`config.mk`:
```
export PLATFORM = ihp-sg13g2
export DESIGN_NAME = anfsqrt_mag
export DESIGN_NICKNAME = d
export VERILOG_FILES = /design/src/rtl/anfsqrt_mag.sv
export SDC_FILE = /design/constraint.sdc
export NUM_CORES = 1
export LEC_CHECK = 0
export ABC_CLOCK_PERIOD_IN_PS = 6000
export BUFFER_PORTS_ARGS = -buffer_cell sg13g2_buf_2
export CAP_MARGIN = 20
export CORE_MARGIN = 17
export CORE_UTILIZATION = 39
export DETAILED_ROUTE_END_ITERATION = 10
export PLACE_DENSITY = 0.56
export SETUP_SLACK_MARGIN = 0.5
export SLEW_MARGIN = 0
export SYNTH_ARGS = -nofsm -noshare
export SYNTH_HDL_FRONTEND = slang
export SYNTH_SLANG_ARGS = --single-unit
```
`constraint.sdc`:
```
create_clock -name clk -period 6 [get_ports clk]
set_input_delay 0.3 -clock clk [delete_from_list [all_inputs] [get_ports clk]]
set_output_delay 0.3 -clock clk [all_outputs]
set_load 0.05 [all_outputs]
```
`src/rtl/anfsqrt_mag.sv`:
```
// rtl/anfsqrt_mag.sv - (x,y) magnitude front end: sum-of-squares FIFO feeding a clocked sqrt unit
// Optional out_sat port and per-entry saturation bit under ANFSQRT_MAG_SAT_FLAG_EN.
`timescale 1ns/1ps
module anfsqrt_mag #(
  parameter int DEPTH = 4
) (
  input  logic        clk,
  input  logic        reset_n,
  input  logic [15:0] in_x,
  input  logic [15:0] in_y,
  input  logic        in_valid,
  output logic        in_ready,
  output logic [31:0] sq_query,
  output logic        sq_query_valid,
  input  logic        sq_query_ready,
  input  logic [15:0] sq_result,
  input  logic        sq_result_valid,
  output logic [15:0] out_mag,
  output logic        out_valid,
  input  logic        out_ready
`ifdef ANFSQRT_MAG_SAT_FLAG_EN
  ,
  output logic        out_sat
`endif
);

  localparam int AW = $clog2(DEPTH);
`ifdef ANFSQRT_MAG_SAT_FLAG_EN
  localparam int W = 33;
`else
  localparam int W = 32;
`endif

  localparam logic [1:0] ST_IDLE = 2'd0;
  localparam logic [1:0] ST_WAIT = 2'd1;
  localparam logic [1:0] ST_HOLD = 2'd2;

  logic [AW:0]   wr_ptr_q, wr_ptr_d, rd_ptr_q, rd_ptr_d;
  logic [W-1:0]  mem_q [DEPTH];
  logic          init_q;
  logic [31:0]   xx, yy, sum_clip;
  logic [32:0]   sum;
  logic [W-1:0]  entry, head;
  logic          full, empty, push, pop;

  logic [1:0]    state_q, state_d;
  logic [31:0]   sq_query_q, sq_query_d;
  logic          sq_query_valid_q, sq_query_valid_d;
  logic [15:0]   out_mag_q, out_mag_d;
  logic          out_valid_q, out_valid_d;
`ifdef ANFSQRT_MAG_SAT_FLAG_EN
  logic          issued_sat_q, issued_sat_d;
  logic          out_sat_q, out_sat_d;
`endif

  assign xx       = 32'(in_x) * 32'(in_x);
  assign yy       = 32'(in_y) * 32'(in_y);
  assign sum      = {1'b0, xx} + {1'b0, yy};
  assign sum_clip = sum[32] ? 32'hFFFF_FFFF : sum[31:0];
`ifdef ANFSQRT_MAG_SAT_FLAG_EN
  assign entry    = {sum[32], sum_clip};
`else
  assign entry    = sum_clip;
`endif

  assign empty    = (wr_ptr_q == rd_ptr_q);
  assign full     = (wr_ptr_q[AW] != rd_ptr_q[AW]) && (wr_ptr_q[AW-1:0] == rd_ptr_q[AW-1:0]);
  // init_q keeps in_ready low until the first edge after reset release
  assign in_ready = init_q && !full;
  assign push     = in_valid && in_ready;
  assign head     = mem_q[rd_ptr_q[AW-1:0]];
  assign wr_ptr_d = push ? wr_ptr_q + (AW+1)'(1) : wr_ptr_q;
  assign rd_ptr_d = pop  ? rd_ptr_q + (AW+1)'(1) : rd_ptr_q;

  always_comb begin
    state_d          = state_q;
    sq_query_d       = sq_query_q;
    sq_query_valid_d = 1'b0;
    out_mag_d        = out_mag_q;
    out_valid_d      = out_valid_q;
    pop              = 1'b0;
`ifdef ANFSQRT_MAG_SAT_FLAG_EN
    issued_sat_d     = issued_sat_q;
    out_sat_d        = out_sat_q;
`endif
    case (state_q)
      ST_IDLE: begin
        if (!empty && sq_query_ready) begin
          sq_query_d       = head[31:0];
          sq_query_valid_d = 1'b1;
          pop              = 1'b1;
          state_d          = ST_WAIT;
`ifdef ANFSQRT_MAG_SAT_FLAG_EN
          issued_sat_d     = head[32];
`endif
        end
      end
      ST_WAIT: begin
        if (sq_result_valid) begin
          out_mag_d   = sq_result;
          out_valid_d = 1'b1;
          state_d     = ST_HOLD;
`ifdef ANFSQRT_MAG_SAT_FLAG_EN
          out_sat_d   = issued_sat_q;
`endif
        end
      end
      ST_HOLD: begin
        if (out_valid_q && out_ready) begin
          out_valid_d = 1'b0;
          state_d     = ST_IDLE;
        end
      end
      default: state_d = ST_IDLE;
    endcase
  end

  always_ff @(posedge clk) begin
    if (push) mem_q[wr_ptr_q[AW-1:0]] <= entry;
  end

  always_ff @(posedge clk or negedge reset_n) begin
    if (!reset_n) begin
      init_q           <= 1'b0;
      wr_ptr_q         <= '0;
      rd_ptr_q         <= '0;
      state_q          <= ST_IDLE;
      sq_query_q       <= '0;
      sq_query_valid_q <= 1'b0;
      out_mag_q        <= '0;
      out_valid_q      <= 1'b0;
`ifdef ANFSQRT_MAG_SAT_FLAG_EN
      issued_sat_q     <= 1'b0;
      out_sat_q        <= 1'b0;
`endif
    end else begin
      init_q           <= 1'b1;
      wr_ptr_q         <= wr_ptr_d;
      rd_ptr_q         <= rd_ptr_d;
      state_q          <= state_d;
      sq_query_q       <= sq_query_d;
      sq_query_valid_q <= sq_query_valid_d;
      out_mag_q        <= out_mag_d;
      out_valid_q      <= out_valid_d;
`ifdef ANFSQRT_MAG_SAT_FLAG_EN
      issued_sat_q     <= issued_sat_d;
      out_sat_q        <= out_sat_d;
`endif
    end
  end

  assign sq_query       = sq_query_q;
  assign sq_query_valid = sq_query_valid_q;
  assign out_mag        = out_mag_q;
  assign out_valid      = out_valid_q;
`ifdef ANFSQRT_MAG_SAT_FLAG_EN
  assign out_sat        = out_sat_q;
`endif

endmodule

```
# After elaboration in Yosys (flattened, before gate mapping)
# Memory sizes are Yosys's and may differ from the RTL's. A register that Yosys moved wholly into a read port is not among the register bits.
# Cells that the tools add are included.
word_totals:
  ff_bits: 27
  ram_bits: 128
  input_bits: 54
  elab_cells: 47
  memories: 1
memory_table:
  columns: ["name", "depth", "width", "rd", "rd_clocked_by_memory_dff", "write_ports", "line", "source"]
  rows:
  - ["mem_q", 4, 32, 1, 1, 1, "39", "logic [W-1:0] mem_q [DEPTH];"]
classes:
  n_addsub: 3
  n_mul: 2
  eq_ne: 8
  mux: 12
  reduce_logical: 14
op_table:
  columns: ["cell", "n"]
  rows:
  - ["$mul A16 B16 Y32", 2]
  - ["$add A32 B32 Y33", 1]
  - ["$mux W32", 1]
  - ["$add A3 B1 Y3 const B", 2]
  - ["$mux W1", 6]
  - ["$mux W2", 3]
  - ["$ne A2 B2 Y1 const B", 3]
  - ["$pmux W2 S3", 1]
  - ["$reduce_and A3 Y1", 2]
  - ["$logic_and A1 B1 Y1", 5]
  - ["$reduce_and A2 Y1", 2]
  - ["$eq A3 B3 Y1", 1]
  - ["$logic_not A1 Y1", 3]
  - ["$eq A2 B1 Y1 const B", 1]
  - ["$eq A2 B2 Y1", 1]
  - ["$eq A2 B2 Y1 const B", 1]
  - ["$logic_not A2 Y1", 1]
  - ["$pmux W1 S2", 1]
  - ["$reduce_bool A2 Y1", 1]
  - ["$ne A1 B1 Y1", 1]

# Logic depth before layout (Yosys ltp)
# Gate-level depths: netlist of run 1.
depth:
  depth_word: 7
  mapped_depth: 46
  depth_no_buf: 32

# Least setup slack after synthesis of run 1
# OpenSTA, ideal clock, no wires.
synth_timing:
  path_kind: "input -> register"
  start: "input in_y[2]"
  end: "memory mem_q[2][17]"
  setup_ps: 122
  t_arrival_ps: 5201
  path_slack_ps: 678
  cell_stages: 41
  path_buffers: 9
  path_cell_list: "buf_8 buf_16 nand2_1 xor2_1 xnor2_1 a21o_1 and4_1 buf_2 or4_1 nand4_1 xor2_1 xor2_1 mux2_1 buf_2 o21ai_1 a21o_1 buf_2 xnor2_1 [5 not listed] a21oi_1 a21oi_2 a221oi_1 a21o_1 a21oi_2 nor3_2 o21ai_1 a221oi_1 buf_4 a221oi_1 nor4_2 nor2b_1 o21ai_1 a221oi_1 buf_8 buf_16 nand2_2 mux2_1"
synth_via:
  elab_chain_len: 3
synth_rtl:
  columns: ["element", "line", "source"]
  rows:
  - ["start, declared", "10", "input logic [15:0] in_y,"]
  - ["$mul A16 B16 Y32", "57", "assign yy = 32'(in_y) * 32'(in_y);"]
  - ["$add A32 B32 Y33", "58", "assign sum = {1'b0, xx} + {1'b0, yy};"]
  - ["$mux W32", "59", "assign sum_clip = sum[32] ? 32'hFFFF_FFFF : sum[31:0];"]
  - ["end, declared", "39", null]
# No other way between the ends.

# Worst setup path in the final report of run 1
layout_timing:
  start: "input in_x[3]"
  end: "memory mem_q[0][12]"
layout_via:
  elab_chain_len: 3
layout_rtl:
  columns: ["element", "line", "source"]
  rows:
  - ["start, declared", "9", "input logic [15:0] in_x,"]
  - ["$mul A16 B16 Y32", "56", "assign xx = 32'(in_x) * 32'(in_x);"]
  - ["$add A32 B32 Y33", "58", null]
  - ["$mux W32", "59", null]
# No other way between the ends.

==> metrics.csv, run 1 <==
stage,metric,value,unit
status,status,"complete, but fails checks",
status,failing checks,"fanout limit, setup timing",
floorplanning,Chip Height,419,um
setup_path,cell repeated most along the worst path,buf_2,
setup_path,crit-path max FO,7,
floorplanning,starting density of the core,0.394,
sta,measured slew at the worst slew-check pin,0.544,ns
synthesis,Simple-Gate Fraction of Synth Area,0.256,
clocking,worst skew pair latency,0.29,ns
synthesis,largest family of logic cells by synthesized area,simple AND/OR/NAND/NOR gates,
setup_path,CP peak stage delay,0.24,ns
setup_path,Reg-to-Reg Start,rd_ptr_q[0],
placement,Inst Count DP,5261,
synthesis,synth warn,1,
placement,Final GP Congestion,0.536,
sta,Slew headroom,0.783,
clocking,Clock Tree Root,buf_16,
clocking,CTS buffer count,49,
grt,grt ovf,0,
cells_and_area,ant diodes,0,
drt,number of vias per cell,5.97,
setup_path,Worst Setup End Kind,flop,
drt,WL/cell,24.8,um
floorplanning,number of tapcells,0,
cells_and_area,layout net count,5767,
setup_path,CP top delay family,buffers and inverters,
cells_and_area,share of cells above drive strength 1,0.113,
cells_and_area,Layout Utilization,0.464,
sta,final setup margin,-0.0785,ns
floorplanning,I/O pin count,105,
sta,fin crit period,6.08,ns
clocking,H-tree levels,5,
synthesis,syn avg cell area,12.4,sq um
grt,vias in the first global route,33300,
setup_path,CP arrival,6.25,ns
drt,Detailed Route WL,142,mm
setup_path,worst setup path class,in2reg,
sta,Max Fclk,165,MHz
setup_path,CP bufs+invs,48,
sta,worst hold margin,0.179,ns
setup_path,critical path startpoint category,primary input,
floorplanning,num rows,101,
cells_and_area,"commonest non-fill, non-tap cell in the layout",buf_1,
synthesis,xor-xnor portion of the synthesized cell area,0.204,
grt,overall routing resource usage,0.100,
drt,First-pass DRT Iterations,5,
floorplanning,Die W,419,um
drt,number of remaining DRC errors,0,
sta,skew final,0.00881,ns
synthesis,sequential area share after synthesis,0.158,
synthesis,Mapped Area,57800,sq um
sta,final max-slew violation count,0,
placement,PortBufs,104,
setup_path,crit path from,in_x[3],
floorplanning,core area,147000,sq um
floorplanning,die area,176000,sq um
cells_and_area,fillers,9277,
synthesis,mux contribution to synthesized area,0.0886,
sta,unrepaired setup endpoints after global routing,yes,
clocking,CTS Buffer Depth,3,
sta,pins over their fanout limit,1,
synthesis,#FFs+latches synth,187,
drt,Vias,34100,
clocking,CTS sink cnt,187,
grt,first-pass GRT wire length,216,mm
grt,initial antenna violation count,0,
grt,largest net degree at the start of global routing,17,
cells_and_area,area of the multi-input gates,42400,sq um
cells_and_area,register area,9160,sq um
setup_path,CP max-delay cell,a221oi_1,
synthesis,Synth Flop Type,dfrbpq_1,
clocking,"Reg clk slew, reported paths",0.02,ns
synthesis,Post-Synthesis Cells,4655,
worst_hold_path,min-delay src,sq_result_valid,
placement,dpl hpwl,115,mm
worst_hold_path,worst hold path class,in2reg,
sta,setup TNS,-0.303,ns
cells_and_area,Post-Layout Cell Count,5716,
clocking,TritonCTS clock tree,done,
synthesis,compound-gate portion of the synthesized area,0.179,
sta,final period utilization,1.01,
sta,endpoints failing hold,0,
sta,Finish-stage setup viols,4,
drt,Final ANT Viol Nets,0,
setup_path,Worst Path Required,6.17,ns
flow_run,Max Cap Violations,0,
cells_and_area,"commonest non-fill, non-tap cells in the layout","991 x buf_1, 608 x xnor2_1, 484 x nand2_1",
cells_and_area,Area Growth Syn to Fin,17.8,%
synthesis,"Distinct cells, synth",42,
drt,DR iter-0 viols,2080,
clocking,Post-CTS Hold Fix Bufs,0,
## layout make-up
class                      count  area share
multi-input combinational   3815       0.623
timing repair buffer        1403       0.185
sequential                   187       0.134
clock buffer                  49      0.0326
tie                          129      0.0137
inverter                     128      0.0108
clock inverter                 5    0.000400
## worst paths after layout
| kind | cells after the start | slack, ns | endpoint |
|---|---|---|---|
| max in group asynchronous | 6 | 4.66 | sq_query[28] |
| worst max-delay path | 64 | -0.08 | mem_q[0][12] |
| worst min register to register | 1 | 0.28 | wr_ptr_q[2] |
| worst min-delay path | 2 | 0.18 | state_q[0] |
| worst max register to register | 9 | 3.76 | mem_q[0][10] |
| min in group asynchronous | 1 | 0.25 | sq_query[6] |
## state kept, by name, summed over array words and instances (netlist names), 2 cells and up
register	cells
wr_ptr_q	3
rd_ptr_q	3
mem_q	128
state_q	2
out_mag	16
sq_query	32
## stage by stage
| stage | setup slack (ns) | area, sq um |
|---|---|---|
| global placement | -0.0656 | 61000 |
| finish | -0.0785 | 68100 |
| detailed placement | -0.120 | 61000 |
| floorplan | 0.678 | 58700 |
| global route | -0.374 | 68100 |
| CTS | 0.506 | 65800 |
## repair_timing
action / in CTS / in global routing
gates resized for setup: 136 / 234
gates cloned: 0 / 0
setup endpoints to repair: 128 / 128
pin swaps: 173 / 194
setup buffers: 262 / 139
endpoints found under the hold margin: 0 / 0
## cells in the mapped netlist (4+ instances only)
master,number,area [sq um]
nor2b_1,73,662
nor4_2,4,87.1
nand2_2,45,490
and4_1,19,276
nand3b_1,33,419
or2_1,88,798
buf_16,13,590
nand2b_1,93,844
a21o_1,91,1160
xor2_1,203,2950
nor2_2,6,65.3
nor2_1,385,2790
buf_4,42,610
a21oi_1,275,2490
and2_1,112,1020
nor4_1,17,185
xnor2_1,608,8830
or4_1,10,145
buf_8,65,1530
a22oi_1,144,1560
mux2_1,215,3900
nor3_1,78,708
dfrbpq_1,187,9160
nand2_1,524,3800
nand4_1,64,697
a221oi_1,63,914
and3_1,26,330
or3_1,18,229
o21ai_1,449,4070
buf_2,120,1090
nor2b_2,4,50.8
inv_1,119,648
a21oi_2,11,160
buf_1,284,2060
inv_2,8,58.1
mux4_1,32,1220
nand3_1,117,1060
nand2b_2,4,58.1
## metal layers
| metal | global-route usage | wire length (um) | vias to the layer above |
|---|---|---|---|
| Metal5 | 0 | 243 | - |
| Metal1 | - | - | 17800 |
| Metal4 | 0.00417 | 7770 | 28 |
| Metal3 | 0.172 | 65700 | 1058 |
| Metal2 | 0.230 | 67900 | 15300 |
## cell families after synthesis
logic type / after synthesis
mux: 247
xor+xnor: 811
buf+inv: 652
other cells: 1
flops: 187
simple gates: 1724
compound gates: 1033
Power of run 1 is not shown: default switching activity piles up to over one toggle a cycle in this logic, so the estimate is an artifact.
==> inputs of run 2 (changes only) <==
--- a/config.mk
+++ b/config.mk
@@ -11,7 +11,7 @@
 export CORE_MARGIN = 17
 export CORE_UTILIZATION = 39
 export DETAILED_ROUTE_END_ITERATION = 10
-export PLACE_DENSITY = 0.56
+export PLACE_DENSITY_LB_ADDON = 0.08
 export SETUP_SLACK_MARGIN = 0.5
 export SLEW_MARGIN = 0
 export SYNTH_ARGS = -nofsm -noshare
==> run 2 against run 1 <==
Effect of this change: the flow finishes with violations (fanout limit); clock skew is 0.0021 ns lower; critical path depth is 1 higher; fmax is 6.4% higher; largest cell class unchanged.
==> metrics.csv, run 2 (synthesized netlist as in run 1, its figures left out) <==
stage,metric,value,unit,change
clocking,TritonCTS clock tree,done,,
sta,endpoints failing hold,0,,unchanged
drt,First-pass DRT Iterations,7,,+2
flow_run,Max Cap Violations,0,,unchanged
cells_and_area,area of the multi-input gates,42400,sq um,about the same
cells_and_area,ant diodes,0,,unchanged
sta,skew final,0.00670,ns,-0.00211 ns
setup_path,cell repeated most along the worst path,buf_1,,
worst_hold_path,Worst Hold Path EP,state_q[0],,
setup_path,worst setup path class,in2reg,,
cells_and_area,"Design Area, Final",66800,sq um,-1.9%
drt,number of vias per cell,6.00,,+0.46%
floorplanning,core area,147000,sq um,unchanged
placement,PortBufs,104,,unchanged
status,status,"complete, but fails checks",,
clocking,worst skew pair latency,0.29,ns,about the same
clocking,Post-CTS Hold Fix Bufs,0,,unchanged
setup_path,CP max-delay cell,nor2b_2,,
cells_and_area,share of cells above drive strength 1,0.111,,-0.00193
setup_path,CP arrival,5.89,ns,-0.36 ns
cells_and_area,"commonest non-fill, non-tap cell in the layout",buf_1,,
setup_path,R2R depth,10,,+1
setup_path,Worst Path Required,6.17,ns,about the same
setup_path,critical path startpoint category,primary input,,
cells_and_area,Largest register FFs,128,,unchanged
placement,Post-DP Area,59700,sq um,-2.0%
status,failing checks,fanout limit,,
clocking,"Reg clk slew, reported paths",0.02,ns,about the same
grt,largest net degree at the start of global routing,17,,unchanged
grt,initial antenna violation count,0,,unchanged
grt,overall routing resource usage,0.102,,+0.00221
cells_and_area,"commonest non-fill, non-tap cells in the layout","822 x buf_1, 608 x xnor2_1, 490 x nand2_1",,
drt,Vias,33100,,-3.0%
cells_and_area,fillers,9364,,+0.94%
sta,fin crit period,5.71,ns,-0.366 ns
drt,Final ANT Viol Nets,0,,unchanged
sta,final period utilization,0.952,,-0.0610
floorplanning,I/O pin count,105,,unchanged
placement,Final GP Congestion,0.534,,-0.52%
drt,DR iter-0 viols,1766,,-15%
cells_and_area,register area,9160,sq um,unchanged
setup_path,r2r setup slk,3.73,ns,-0.03 ns
floorplanning,num rows,101,,unchanged
setup_path,crit-path max FO,7,,unchanged
drt,WL/cell,26.1,um,+5.4%
clocking,H-tree levels,5,,unchanged
worst_hold_path,Hold Path Stages,2,,unchanged
sta,unrepaired setup endpoints after global routing,yes,,
grt,vias in the first global route,32500,,-2.3%
placement,dpl hpwl,119,mm,+3.1%
floorplanning,Die W,419,um,unchanged
grt,grt ovf,0,,unchanged
cells_and_area,layout net count,5570,,-3.4%
clocking,CTS Buffer Depth,3,,unchanged
floorplanning,die area,176000,sq um,unchanged
setup_path,Reg-to-Reg Start,wr_ptr_q[0],,
worst_hold_path,worst hold path class,in2reg,,
sta,Slew headroom,0.761,,-0.0218
sta,Max Fclk,175,MHz,+6.4%
setup_path,CP peak stage delay,0.17,ns,-0.07 ns
floorplanning,Chip Height,419,um,unchanged
cells_and_area,Area Growth Syn to Fin,15.6,%,
sta,pins over their fanout limit,1,,unchanged
floorplanning,number of tapcells,0,,unchanged
sta,measured slew at the worst slew-check pin,0.599,ns,+0.0546 ns
sta,Finish-stage setup viols,0,,-4
clocking,Clock Tree Root,buf_16,,
clocking,CTS sink cnt,187,,unchanged
worst_hold_path,min-delay src,sq_result_valid,,
drt,number of remaining DRC errors,0,,unchanged
setup_path,Worst Setup End Kind,flop,,
floorplanning,starting density of the core,0.394,,unchanged
sta,final max-slew violation count,0,,unchanged
clocking,CTS buffer count,49,,unchanged
drt,Detailed Route WL,144,mm,+1.8%
grt,first-pass GRT wire length,218,mm,+0.87%
setup_path,R2R Path End,mem_q[3][5],,
## run 2: cell types whose count changed in the layout (fill, tap and decap cells not counted), sizes merged
cell	change
buf	-197
## run 2: worst max path at each step
stage | from | endpoint | slack (ns) | cells past startpoint
floorplan | in_y[2] | mem_q[2][17] | 0.68 | 41
global placement | in_y[6] | mem_q[2][29] | -0.26 | 38
detailed placement | in_y[4] | mem_q[2][29] | -0.39 | 38
CTS | in_y[1] | mem_q[0][29] | 0.50 | 46
global route | in_y[4] | mem_q[3][11] | -0.05 | 65
finish | in_y[4] | mem_q[3][11] | 0.29 | 65
## run 2: repair_timing
action	in CTS	in global routing
resized for setup	98	232
endpoints found under the setup margin	128	128
setup buffers	226	149
pin swaps	154	170
## run 2: through the flow
| step | setup slack [ns] | hold WS [ns] | instances | utilization | TNS, ns |
|---|---|---|---|---|---|
| after floorplan | 0.678 | 0.262 | 4783 | - | 0 |
| after global placement | -0.261 | 0.274 | 5088 | 0.407 | -25.46 |
| after detailed placement | -0.391 | 0.276 | 5090 | 0.407 | -31.83 |
| after CTS | 0.499 | 0.159 | 5370 | 0.437 | 0 |
| after global routing | -0.0461 | 0.158 | 5519 | 0.455 | -0.162 |
| final | 0.288 | 0.186 | 5519 | 0.455 | 0 |
## run 2: final cells by class
| class | instances | share of cell area |
|---|---|---|
| clock buffers | 49 | 0.0333 |
| clock inverters | 5 | 0.000407 |
| inverters | 128 | 0.0111 |
| multi-input cells | 3815 | 0.635 |
| flip-flops and latches | 187 | 0.137 |
| tie cells | 129 | 0.0140 |
| repair buffers | 1206 | 0.169 |
## run 2: metal layers
layer   routed length (um)  track usage  vias to the layer above
Metal1                   -            -                    17400
Metal2               70600        0.235                    14900
Metal3               67700        0.177                      799
Metal4                5860      0.00320                        6
Metal5                  28            0                        -
## run 2: critical path: cells and delay by family
| family | cells | cell delay, ns |
|---|---|---|
| xor gates and xnor gates | 7 | 0.80 |
| buffers and inverters | 47 | 3.41 |
| AOI/OAI and AO/OA | 2 | 0.31 |
| muxes | 2 | 0.21 |
| and+or+nand+nor | 7 | 0.83 |
Power of run 2 is left out for the same reason.
==> inputs of run 3 (changes only) <==
--- a/config.mk
+++ b/config.mk
@@ -8,6 +8,7 @@
 export ABC_CLOCK_PERIOD_IN_PS = 6000
 export BUFFER_PORTS_ARGS = -buffer_cell sg13g2_buf_2
 export CAP_MARGIN = 20
+export CORE_ASPECT_RATIO = 1.5
 export CORE_MARGIN = 17
 export CORE_UTILIZATION = 39
 export DETAILED_ROUTE_END_ITERATION = 10
==> run 3 against run 2 <==
Effect of this change: the run now ends clean; sequential share of layout area is 0.34 points lower; fmax is 1.1% lower; register-to-register slack worse by 0.15 ns; clock-buffer cell count is 8 lower; die area is 0.31% higher; cell count is 4.2% higher; critical endpoint is now mem_q[0][14].
==> metrics.csv, run 3 (synthesized netlist as in run 1, its figures left out) <==
stage,metric,value,unit,change
cells_and_area,area of the multi-input gates,42500,sq um,+0.18%
drt,Detailed Route WL,148,mm,+2.7%
grt,vias in the first global route,32000,,-1.6%
floorplanning,number of tapcells,0,,unchanged
grt,initial antenna violation count,0,,unchanged
setup_path,CP bufs+invs,35,,-26%
flow_run,Max Cap Violations,0,,unchanged
setup_path,CP top delay family,buffers and inverters,,
setup_path,worst setup path class,in2reg,,
setup_path,critical path startpoint category,primary input,,
sta,Max Fclk,173,MHz,-1.1%
setup_path,Worst Path Required,6.14,ns,-0.03 ns
floorplanning,Die W,348,um,-17%
grt,first-pass GRT wire length,222,mm,+1.9%
floorplanning,I/O pin count,105,,unchanged
drt,WL/cell,25.7,um,-1.5%
sta,measured slew at the worst slew-check pin,0.535,ns,-0.0642 ns
setup_path,cell repeated most along the worst path,buf_1,,
cells_and_area,Area Growth Syn to Fin,18.5,%,
setup_path,CP max-delay cell,xor2_1,,
sta,skew final,0.00341,ns,-0.00329 ns
clocking,Clock Tree Root,buf_16,,
cells_and_area,"commonest non-fill, non-tap cells in the layout","1024 x buf_1, 608 x xnor2_1, 496 x nand2_1",,
placement,PortBufs,104,,unchanged
sta,final period utilization,0.963,,+0.0110
placement,Inst Count DP,5432,,+6.7%
setup_path,CP arrival,5.91,ns,+0.02 ns
cells_and_area,"Design Area, Final",68500,sq um,+2.5%
sta,fin crit period,5.78,ns,+0.0661 ns
placement,Final GP Congestion,0.547,,+2.4%
cells_and_area,register area,9160,sq um,unchanged
cells_and_area,Largest register FFs,128,,unchanged
worst_hold_path,worst hold path class,in2reg,,
floorplanning,num rows,124,,+23%
clocking,"Reg clk slew, reported paths",0.02,ns,about the same
drt,number of remaining DRC errors,0,,unchanged
sta,pins over their fanout limit,0,,-1
clocking,TritonCTS clock tree,done,,
grt,overall routing resource usage,0.105,,+0.00284
cells_and_area,fillers,9432,,+0.73%
setup_path,crit-path max FO,7,,unchanged
cells_and_area,ant diodes,0,,unchanged
sta,unrepaired setup endpoints after global routing,yes,,
floorplanning,Chip Height,506,um,+21%
sta,Finish-stage setup viols,0,,unchanged
clocking,CTS sink cnt,187,,unchanged
sta,Slew headroom,0.787,,+0.0256
drt,First-pass DRT Iterations,5,,-2
floorplanning,die area,176000,sq um,+0.31%
sta,endpoints failing hold,0,,unchanged
floorplanning,starting density of the core,0.393,,-0.000947
clocking,worst skew pair latency,0.25,ns,-0.04 ns
cells_and_area,"commonest non-fill, non-tap cell in the layout",buf_1,,
clocking,CTS Buffer Depth,3,,unchanged
clocking,H-tree levels,5,,unchanged
floorplanning,core area,147000,sq um,+0.24%
grt,largest net degree at the start of global routing,9,,-8
status,status,"complete, no violations",,
cells_and_area,layout net count,5802,,+4.2%
setup_path,CP peak stage delay,0.24,ns,+0.07 ns
cells_and_area,Post-Layout Cell Count,5751,,+4.2%
sta,final max-slew violation count,0,,unchanged
clocking,Post-CTS Hold Fix Bufs,0,,unchanged
drt,Vias,34100,,+2.9%
setup_path,Worst Setup End Kind,flop,,
placement,Post-DP Area,62600,sq um,+4.8%
grt,grt ovf,0,,unchanged
placement,dpl hpwl,125,mm,+5.0%
drt,number of vias per cell,5.92,,-1.3%
drt,Final ANT Viol Nets,0,,unchanged
cells_and_area,share of cells above drive strength 1,0.113,,+0.00159
clocking,CTS buffer count,41,,-16%
drt,DR iter-0 viols,2119,,+20%
-- run 3: cell types whose count changed in the layout (fill, tap and decap cells not counted), sizes merged --
cell | before | now
buf | 1255 | 1487
-- run 3: worst register-to-register path: stages, from the launching register on --
cell and delay [ns]:
dfrbpq_1 0.27, xor2_1 0.17, nor3_1 0.07, nor2b_1 0.08, nand2_1 0.15, inv_1 0.07
nand2_1 0.10, nor2_1 0.32, buf_1 0.32, buf_1 0.29, buf_1 0.25, mux2_1 0.20
-- run 3: metrics by stage --
step                      worst slack [ns]  hold WS [ns]   util  setup TNS [ns]
final                                0.221         0.210  0.465               0
after global routing                -0.136         0.185  0.465           -7.59
after CTS                            0.467         0.170  0.456               0
after detailed placement            -0.268         0.278  0.426          -16.30
after global placement              -0.224         0.273  0.426           -8.40
after floorplan                      0.678         0.262      -               0
-- run 3: worst paths after layout --
check / start / endpoint / slack [ns] / depth (start not counted)
min in group asynchronous: reset_n / sq_query[13] / 0.29 / 1
worst max-delay path: in_y[6] / mem_q[0][14] / 0.22 / 61
worst min-delay path: sq_result_valid / state_q[0] / 0.21 / 2
worst max register to register: rd_ptr_q[0] / mem_q[1][12] / 3.58 / 11
worst min register to register: mem_q[1][21] / mem_q[1][21] / 0.28 / 2
max in group asynchronous: reset_n / sq_query[28] / 4.80 / 5
-- run 3: what timing repair did --
action	in CTS	in global routing
setup buffers	188	85
setup endpoints to repair	128	128
resized for setup	187	114
pin swaps	189	149
endpoints found under the hold margin	0	0
-- run 3: per-layer routing --
metal	routed length (um)	vias to the layer above	track usage
Metal3	57600	1113	0.149
Metal5	97	-	0
Metal1	-	17800	-
Metal2	81000	15100	0.279
Metal4	9290	10	0.00558
-- run 3: cell type report --
type                    instances  share of cell area
flip-flops and latches        187               0.134
clock buffers                  41              0.0272
multi-input cells            3815               0.620
clock inverters                 5            0.000397
tie cells                     129              0.0137
repair buffers               1446               0.194
inverters                     128              0.0107
Power of run 3 is left out for the same reason.
